File: src/rtl/regfile_pkg.sv
// Shared defaults and clear-engine state encoding for the
// multi-read-port register file.
package regfile_pkg;

    localparam int DATA_W_D = 16;
    localparam int ADDR_W_D = 4;
    localparam int NUM_RD_D = 2;

    typedef logic [0:0] clr_st_t;

    localparam clr_st_t ST_IDLE  = 1'b0;
    localparam clr_st_t ST_CLEAR = 1'b1;

endpackage

File: src/rtl/regfile_clr_seq.sv
// Soft-clear sequencer: walks every register index once,
// one per cycle, while holding busy.
module regfile_clr_seq
    import regfile_pkg::*;
#(
    parameter int ADDR_W = ADDR_W_D
) (
    input  logic              clk,
    input  logic              rst,
    input  logic              clrReq,
    output logic              busy,
    output logic              clrEn,
    output logic [ADDR_W-1:0] clrAddr
);

    localparam logic [ADDR_W-1:0] LAST = '1;

    clr_st_t           st;
    logic [ADDR_W-1:0] ptr;

    always_ff @(posedge clk or negedge rst) begin
        if (!rst) begin
            st  <= ST_IDLE;
            ptr <= '0;
        end else begin
            unique case (st)
                ST_IDLE: begin
                    if (clrReq) begin
                        st  <= ST_CLEAR;
                        ptr <= '0;
                    end
                end
                ST_CLEAR: begin
                    if (ptr == LAST) begin
                        st  <= ST_IDLE;
                        ptr <= '0;
                    end else begin
                        ptr <= ptr + ADDR_W'(1);
                    end
                end
                default: begin
                    st  <= ST_IDLE;
                    ptr <= '0;
                end
            endcase
        end
    end

    assign busy    = (st == ST_CLEAR);
    assign clrEn   = (st == ST_CLEAR);
    assign clrAddr = ptr;

endmodule

File: src/rtl/regfile_mp.sv
// Parametrised register file: N combinational read ports,
// one write port, optional r0-zero, bypass and soft clear.
module regfile_mp
    import regfile_pkg::*;
#(
    parameter int DATA_W  = DATA_W_D,
    parameter int ADDR_W  = ADDR_W_D,
    parameter int NUM_RD  = NUM_RD_D,
    parameter int ZERO_R0 = 1,
    parameter int BYPASS  = 1
) (
    input  logic                     clk,
    input  logic                     rst,
    input  logic                     wen,
    input  logic [ADDR_W-1:0]        selRd,
    input  logic [DATA_W-1:0]        rd,
    input  logic [NUM_RD*ADDR_W-1:0] selR,
    output logic [NUM_RD*DATA_W-1:0] rOut,
    input  logic                     clrReq,
    output logic                     busy,
    output logic                     wrDrop
);

    localparam int DEPTH = 1 << ADDR_W;

    logic [DATA_W-1:0] mem [DEPTH];

    logic              clr_en;
    logic [ADDR_W-1:0] clr_addr;
    logic              r0_hit;
    logic              wr_ok;

    regfile_clr_seq #(
        .ADDR_W (ADDR_W)
    ) u_clr (
        .clk     (clk),
        .rst     (rst),
        .clrReq  (clrReq),
        .busy    (busy),
        .clrEn   (clr_en),
        .clrAddr (clr_addr)
    );

    assign r0_hit = (ZERO_R0 != 0) && (selRd == '0);
    assign wr_ok  = wen && !busy && !r0_hit;

    // Clear engine owns the write port while busy.
    always_ff @(posedge clk or negedge rst) begin
        if (!rst) begin
            for (int i = 0; i < DEPTH; i++) begin
                mem[i] <= '0;
            end
        end else if (clr_en) begin
            mem[clr_addr] <= '0;
        end else if (wr_ok) begin
            mem[selRd] <= rd;
        end
    end

    always_ff @(posedge clk or negedge rst) begin
        if (!rst) begin
            wrDrop <= 1'b0;
        end else begin
            wrDrop <= wen && busy;
        end
    end

    for (genvar k = 0; k < NUM_RD; k++) begin : g_rd
        logic [ADDR_W-1:0] s;
        logic              z;
        logic              byp;
        logic [DATA_W-1:0] q;

        assign s   = selR[k*ADDR_W +: ADDR_W];
        assign z   = (ZERO_R0 != 0) && (s == '0);
        assign byp = (BYPASS != 0) && wr_ok && (selRd == s);

        always_comb begin
            q = mem[s];
            unique case (1'b1)
                z:       q = '0;
                byp:     q = rd;
                default: q = mem[s];
            endcase
        end

        assign rOut[k*DATA_W +: DATA_W] = q;
    end

endmodule

File: config.mk
export PLATFORM = ihp-sg13g2
export DESIGN_NAME = regfile_mp
export DESIGN_NICKNAME = d
export VERILOG_FILES = /design/src/rtl/regfile_pkg.sv /design/src/rtl/regfile_clr_seq.sv /design/src/rtl/regfile_mp.sv
export SDC_FILE = /design/constraint.sdc
export NUM_CORES = 1
export LEC_CHECK = 0
export ABC_AREA = 1
export BUFFER_PORTS_ARGS = -buffer_cell sg13g2_buf_2
export CAP_MARGIN = 20
export CORE_MARGIN = 17
export CORE_UTILIZATION = 41
export CTS_CLUSTER_SIZE = 8
export DETAILED_ROUTE_END_ITERATION = 8
export PLACE_DENSITY = 0.57
export REMOVE_ABC_BUFFERS = 1
export SLEW_MARGIN = 20
export SYNTH_ARGS = -nofsm -noshare
export SYNTH_HDL_FRONTEND = slang
export SYNTH_SLANG_ARGS = --single-unit
File: constraint.sdc
create_clock -name clk -period 1.35 [get_ports clk]
set_input_delay 0.0675 -clock clk [delete_from_list [all_inputs] [get_ports clk]]
set_output_delay 0.0675 -clock clk [all_outputs]
set_load 0.01 [all_outputs]
==> results of run 1 <==
## final cells by class
type	instances	area (um^2)	share of cell area (%)
clock buffers	49	2027	5.683
clock inverters	1	7.258	0.02035
inverters	244	1421	3.984
multi-input cells	1734	14380	40.33
flip-flops and latches	262	12840	36.00
repair buffers	454	4986	13.98
## routing by layer
layer	global-route usage [%]	vias up	share of wire (%)
Metal5	0	-	0.014
Metal4	0.7598	2	5.5
Metal3	18.40	579	45
Metal2	26.24	7888	49
Metal1	-	8459	-
## where the power goes
group	switching, mW	total, mW	internal, mW
clock network	2.51	7.29	4.78
logic	3.36	5.28	1.92
registers	0.514	12.7	12.2
total	6.38	25.3	18.9
## sequential cells by signal, indices dropped and copies added, names as in the netlist
| register | flops |
|---|---|
| mem | 256 |
| u_clr.busy | 1 |
| u_clr.clrAddr | 4 |
| wrDrop | 1 |
## cell usage in the layout (no fill, tap or decap), types with 27 or more instances in the layout
cell,count
buf_1,207
inv_1,230
nand2_2,106
nor2_1,74
buf_16,44
nand2_1,861
nor2b_1,31
buf_8,73
dfrbpq_1,259
o21ai_1,330
a21oi_1,32
nand3_1,253
buf_2,149
buf_4,27
## tightest hold or removal path: stages
cell,delay (ps)
buf_2,80
inv_1,90
o21ai_1,80
## logic make-up after synthesis
group / share of synthesized area (%)
mux: 0.05788
buf+inv: 14.02
flops: 40.94
compound gates: 10.81
simple gates: 33.80
xor+xnor: 0.3704
## per-stage QoR
stage / setup WS, ps / area, um^2 / TNS (ps) / std cells
final: -28.80 / 35660 / -195.4 / 2744
after global routing: -144.2 / 35660 / -2935 / 2744
after CTS: -39.67 / 35190 / -361.7 / 2737
after detailed placement: -183.3 / 32760 / -1752 / 2678
after global placement: -102.5 / 32740 / -988.1 / 2675
after floorplan: -196.0 / 28370 / -2857 / 2240
## worst max-delay path by stage
stage,slack (ps),startpoint,depth (start not counted),endpoint
2_1_floorplan,-200,u_clr.busy,4,mem[143]
6_report,-30,u_clr.busy,9,rOut[8]
3_5_place_dp,-180,selR[4],14,rOut[22]
5_1_grt,-140,u_clr.busy,9,rOut[9]
3_3_place_gp,-100,selRd[0],10,rOut[10]
4_1_cts,-40,u_clr.busy,9,rOut[8]
## what timing repair did
item / CTS / global route
hold endpoints to repair: 6 / 0
pin swaps: 6 / 14
hold buffers: 3 / 0
setup buffers: 6 / 7
gates resized for setup: 51 / 78
endpoints found under the setup margin: 32 / 130
==> impl_metrics.json, run 1 <==
{
  "crit_path_end_kind": "output pin",
  "place_congestion": 0.5436,
  "fmaxAchievable_ghz": 0.7253,
  "nets": 2770,
  "rsz0062_at_grt": "yes",
  "cp_slowest_cell": "dfrbpq_2",
  "crit_chain": "nor2_2 > nand2_2 > nor3_2 > a21oi_2 > buf_8 > buf_8 > nand2_2 > nand2_2 > buf_8",
  "grt_max_degree": 9,
  "hold_class": "in2reg",
  "metal3WireLength_mm": 37.99,
  "initial_utilization_pct": 41.73,
  "synth_cells": 2459,
  "cts_buffers": 42,
  "drive_above_1_share_pct": 15.82,
  "grt_pass1_wl_mm": 124.6,
  "status": "complete, but fails checks",
  "reg2reg_depth": 8,
  "synth_area_per_cell_um2": 12.75,
  "first_global_vias": 17085,
  "drcViolationCount": 0,
  "period_share_pct": 102.1,
  "whs_path_depth": 3,
  "r2r-end": "mem[31]",
  "p_per_area_nw_per_um2": 708.0,
  "min-delay-start": "rd[2]",
  "pin_count": 66,
  "cts_sinks": 262,
  "drv_fanout": 0,
  "ant_nets": 0,
  "grt-ovfl-total": 0,
  "crit_required_ps": 1280,
  "violations": "setup timing",
  "worst-path-max-fanout": 3,
  "p_leak_nw": 2651,
  "grtUsageTotal_pct": 11.14,
  "synth.area.top_cells": "dfrbpq_1 41%, nand2_1 21%, o21ai_1 9.6%",
  "ys.flop_type": "dfrbpq_1",
  "num_vias": 16928,
  "clk_pin_slew_ps": 30,
  "ys_types": 30,
  "hpwl_mm": 66.45,
  "firstDrtPassIters": 5,
  "antennaDiodeCount": 0,
  "yosysTopAreaCellShare_pct": 40.94,
  "drt-initial-drc-count": 902,
  "synthTopCellsByCount": "924 x nand2_1, 330 x o21ai_1, 262 x dfrbpq_1, 253 x nand3_1, 230 x inv_1",
  "slowest_delay_ps": 180,
  "worst_pin_slew_ps": 329.7,
  "postLayoutCoreUtil_pct": 47.48,
  "layout_setup_ws_ps": -28.80,
  "slew_viol_final": 0,
  "setup_viol": 16,
  "cts_tree": "done",
  "die_area_um2": 96420,
  "finalWirelength_mm": 83.57,
  "hold_viol": 0,
  "yosysTopAreaCell": "dfrbpq_1",
  "critical_path_class": "reg2out",
  "hold_slack_ps": 39.70,
  "cp_num_buf_inv": 3,
  "vias_per_cell": 6.169,
  "startpoint_type": "flop",
  "ir_drop_mv": 43.23,
  "fin_crit_ps": 1379,
  "hold_end": "mem[114]",
  "die_w_um": 310.5,
  "total_power_mw": 25.25,
  "max_slew_margin_pct": 86.85,
  "rows": 72,
  "wl_per_cell_um": 30.45,
  "cts_max_path_buffers": 3,
  "die_height_um": 310.5,
  "antenna_found_initial": 0,
  "syn_area_um2": 31350,
  "yosysWarningCount": 1,
  "rr_startpoint": "u_clr.busy",
  "ys_seq_area_share_pct": 40.94,
  "fillerInstances": 4653,
  "portBuffers": 65,
  "yosysMostFrequentCell": "nand2_1",
  "clk_latency_ps": 320,
  "cp_top_family": "simple AND/OR/NAND/NOR gates",
  "h-tree-depth": 3,
  "ys_seq_elements": 262,
  "finalClockSkew_ps": 5.484,
  "drv_cap": 0,
  "cts_root_buf": "buf_8",
  "core_area_um2": 75120,
  "dr_wl_metal4_mm": 4.567,
  "wirelength_metal2_mm": 40.99,
  "syn_to_final_growth_pct": 13.77,
  "tap_cells": 0,
  "ff2ff_setup_slack_ps": 90,
  "crit_arrival_ps": 1310
}
(Power assumes the default switching activity.)
==> run 2, diff against run 1 <==
--- a/config.mk
+++ b/config.mk
@@ -12,9 +12,11 @@
 export CORE_UTILIZATION = 41
 export CTS_CLUSTER_SIZE = 8
 export DETAILED_ROUTE_END_ITERATION = 8
+export HOLD_SLACK_MARGIN = 0.12
 export PLACE_DENSITY = 0.57
 export REMOVE_ABC_BUFFERS = 1
 export SLEW_MARGIN = 20
 export SYNTH_ARGS = -nofsm -noshare
 export SYNTH_HDL_FRONTEND = slang
+export SYNTH_HIERARCHICAL = 1
 export SYNTH_SLANG_ARGS = --single-unit
==> impl_metrics.json, run 2 <==
{
  "status": "complete, but fails checks",
  "violations": "setup timing",
  "largest-register": "mem",
  "hpwl_mm": 65.43,
  "crit_required_ps": 1280,
  "intPower_mw": 17.10,
  "drcViolationCount": 0,
  "finalClockSkew_ps": 5.989,
  "swShare_pct": 23.72,
  "drv_cap": 0,
  "wl_per_cell_um": 30.57,
  "p_sw_mw": 5.319,
  "comb_power_share_pct": 18.0,
  "worst-path-max-fanout": 7,
  "yosysWarningCount": 4,
  "clock_power_share_pct": 32.5,
  "die_area_um2": 96360,
  "crit_arrival_ps": 1320,
  "ys_seq_elements": 262,
  "yosysMostFrequentCell": "nand2_1",
  "top_layer": "Metal5",
  "num_vias": 17041,
  "rows": 72,
  "max_slew_margin_pct": 88.16,
  "synth_cells": 2448,
  "drv_fanout": 0,
  "startpoint_type": "flop",
  "wirelength_metal2_mm": 40.73,
  "metal3WireLength_mm": 38.68,
  "firstDrtPassIters": 5,
  "fillerInstances": 4630,
  "cts_max_path_buffers": 3,
  "h-tree-depth": 3,
  "grt_pass1_wl_mm": 125.2,
  "yosysTopAreaCellShare_pct": 40.97,
  "ys_types": 27,
  "portBuffers": 65,
  "pwr-share-seq_pct": 49.5,
  "synth.area.top_cells": "dfrbpq_1 41%, nand2_1 19%, o21ai_1 9.2%",
  "drt-initial-drc-count": 1175,
  "pin_count": 66,
  "ys_seq_area_share_pct": 40.97,
  "cp_top_family": "simple AND/OR/NAND/NOR gates",
  "synth_area_per_cell_um2": 12.80,
  "postLayoutCoreUtil_pct": 47.66,
  "worst_pin_slew_ps": 296.9,
  "yosysTopAreaCell": "dfrbpq_1",
  "finalWirelength_mm": 83.80,
  "ir_drop_mv": 57.52,
  "grt-ovfl-total": 0,
  "critical_path_class": "reg2out",
  "fin_crit_ps": 1386,
  "grt_max_degree": 9,
  "syn_to_final_growth_pct": 14.28,
  "hold_class": "in2reg",
  "p_per_area_nw_per_um2": 626.3,
  "crit_chain": "nand2b_1 > nand2b_2 > nor4_2 > buf_8 > nor2b_2 > buf_8 > nand2_2 > nand2_2 > buf_2",
  "clk_pin_slew_ps": 30,
  "ant_nets": 0,
  "die_height_um": 310.4,
  "drive_above_1_share_pct": 17.95,
  "regArea_um2": 12840,
  "layout_setup_ws_ps": -36.23,
  "cts_tree": "done",
  "cts_root_buf": "buf_8",
  "tap_cells": 0,
  "p_leak_nw": 2641,
  "rsz0062_at_grt": "yes",
  "cp_num_buf_inv": 3,
  "clk_latency_ps": 320,
  "slowest_delay_ps": 170,
  "first_global_vias": 16800,
  "cp_slowest_cell": "dfrbpq_1",
  "antenna_found_initial": 0,
  "layout_common_cells": "771 x nand2_1, 317 x o21ai_1, 293 x nand3_1",
  "slew_viol_final": 0,
  "ys.flop_type": "dfrbpq_1",
  "nets": 2767,
  "syn_area_um2": 31330,
  "cts_sinks": 262,
  "antennaDiodeCount": 0,
  "period_share_pct": 102.7,
  "fmaxAchievable_ghz": 0.7214,
  "preCtsSetupSlack_ps": -104.1,
  "final_common_cell": "nand2_1",
  "grtUsageTotal_pct": 11.18,
  "crit_path_end_kind": "output pin",
  "multi_input_area_um2": 14400,
  "dr_wl_metal4_mm": 4.267,
  "vias_per_cell": 6.217,
  "place_congestion": 0.5213,
  "synthTopCellsByCount": "821 x nand2_1, 317 x o21ai_1, 293 x nand3_1, 262 x dfrbpq_1, 259 x inv_1",
  "initial_utilization_pct": 41.71,
  "hold_viol": 0,
  "largest_register_ffs": 256,
  "die_w_um": 310.4,
  "cts_buffers": 42,
  "setup_viol": 22,
  "core_area_um2": 75120
}
run 2: changes by cell type in the layout (fill, tap and decap cells not counted), moves of 29 or more:
cell     delta
nand3_1    +40
nand2_1    -90
nor2b_1    -29
nand2_2    +54
inv_1      +29
run 2: tightest hold or removal path: stages:
cell     delay [ps]
buf_2           120
nor3_2          100
nand2_1         110
o21ai_1          70
run 2: path summary, 6_finish.rpt:
| path | start | to | slack [ps] | cells after the start |
|---|---|---|---|---|
| max | u_clr/busy | rOut[4] | -40 | 9 |
| min | selRd[3] | mem[226] | 200 | 4 |
| max reg2reg | u_clr/busy | mem[16] | 80 | 10 |
| min reg2reg | mem[51] | mem[51] | 290 | 2 |
| max in group asynchronous | rst | mem[116] | 420 | 5 |
| min in group asynchronous | rst | mem[224] | 400 | 3 |
run 2: stage by stage:
step | total power, mW | hold WS [ps] | cell area [um^2] | cells | setup TNS, ps
after floorplan | 12.83 | 146.9 | 28490 | 2230 | -44970
after global placement | 14.93 | 247.6 | 32890 | 2653 | -1037
after detailed placement | 14.97 | 254.9 | 32890 | 2653 | -1946
after CTS | 22.26 | 151.6 | 35460 | 2728 | -2016
after global routing | 23.09 | 176.8 | 35800 | 2741 | -4586
final | 22.42 | 200.3 | 35800 | 2741 | -362.7
run 2: final cells by class:
type	instances	share of cell area, %
clock buffer	49	5.661
clock inverter	1	0.02027
sequential	262	35.85
timing repair buffer	461	14.23
inverter	263	4.029
multi-input combinational	1705	40.21
run 2: layer usage:
| metal | GRT usage, % | up-vias |
|---|---|---|
| Metal2 | 26.48 | 7905 |
| Metal4 | 0.4787 | 15 |
| Metal5 | 0 | - |
| Metal1 | - | 8441 |
| Metal3 | 18.57 | 680 |
run 2: power by group through the flow:
stage               sequential (mW)  combinational [mW]  clock [mW]
global route                   11.1                4.37        7.60
global placement               11.2                3.75           0
finish                         11.1                4.03        7.28
CTS                            11.1                3.85        7.31
detailed placement             11.2                3.78           0
floorplan                      11.2                1.66           0
run 2: logic make-up (layout without fill, tap and decap cells):
| kind of cell | Yosys count | in the layout | share of synthesized area [%] |
|---|---|---|---|
| buf+inv | 481 | 774 | 13.67 |
| simple gates | 1328 | 1328 | 34.28 |
| flops | 262 | 262 | 40.97 |
| compound gates | 369 | 369 | 10.71 |
| xor+xnor | 8 | 8 | 0.3707 |
run 2: repair_timing:
item,in CTS,in global routing
endpoints found under the setup margin,32,161
hold buffers,20,0
hold endpoints to repair,106,0
pin swaps,9,9
setup buffers,8,15
gates resized for setup,30,59
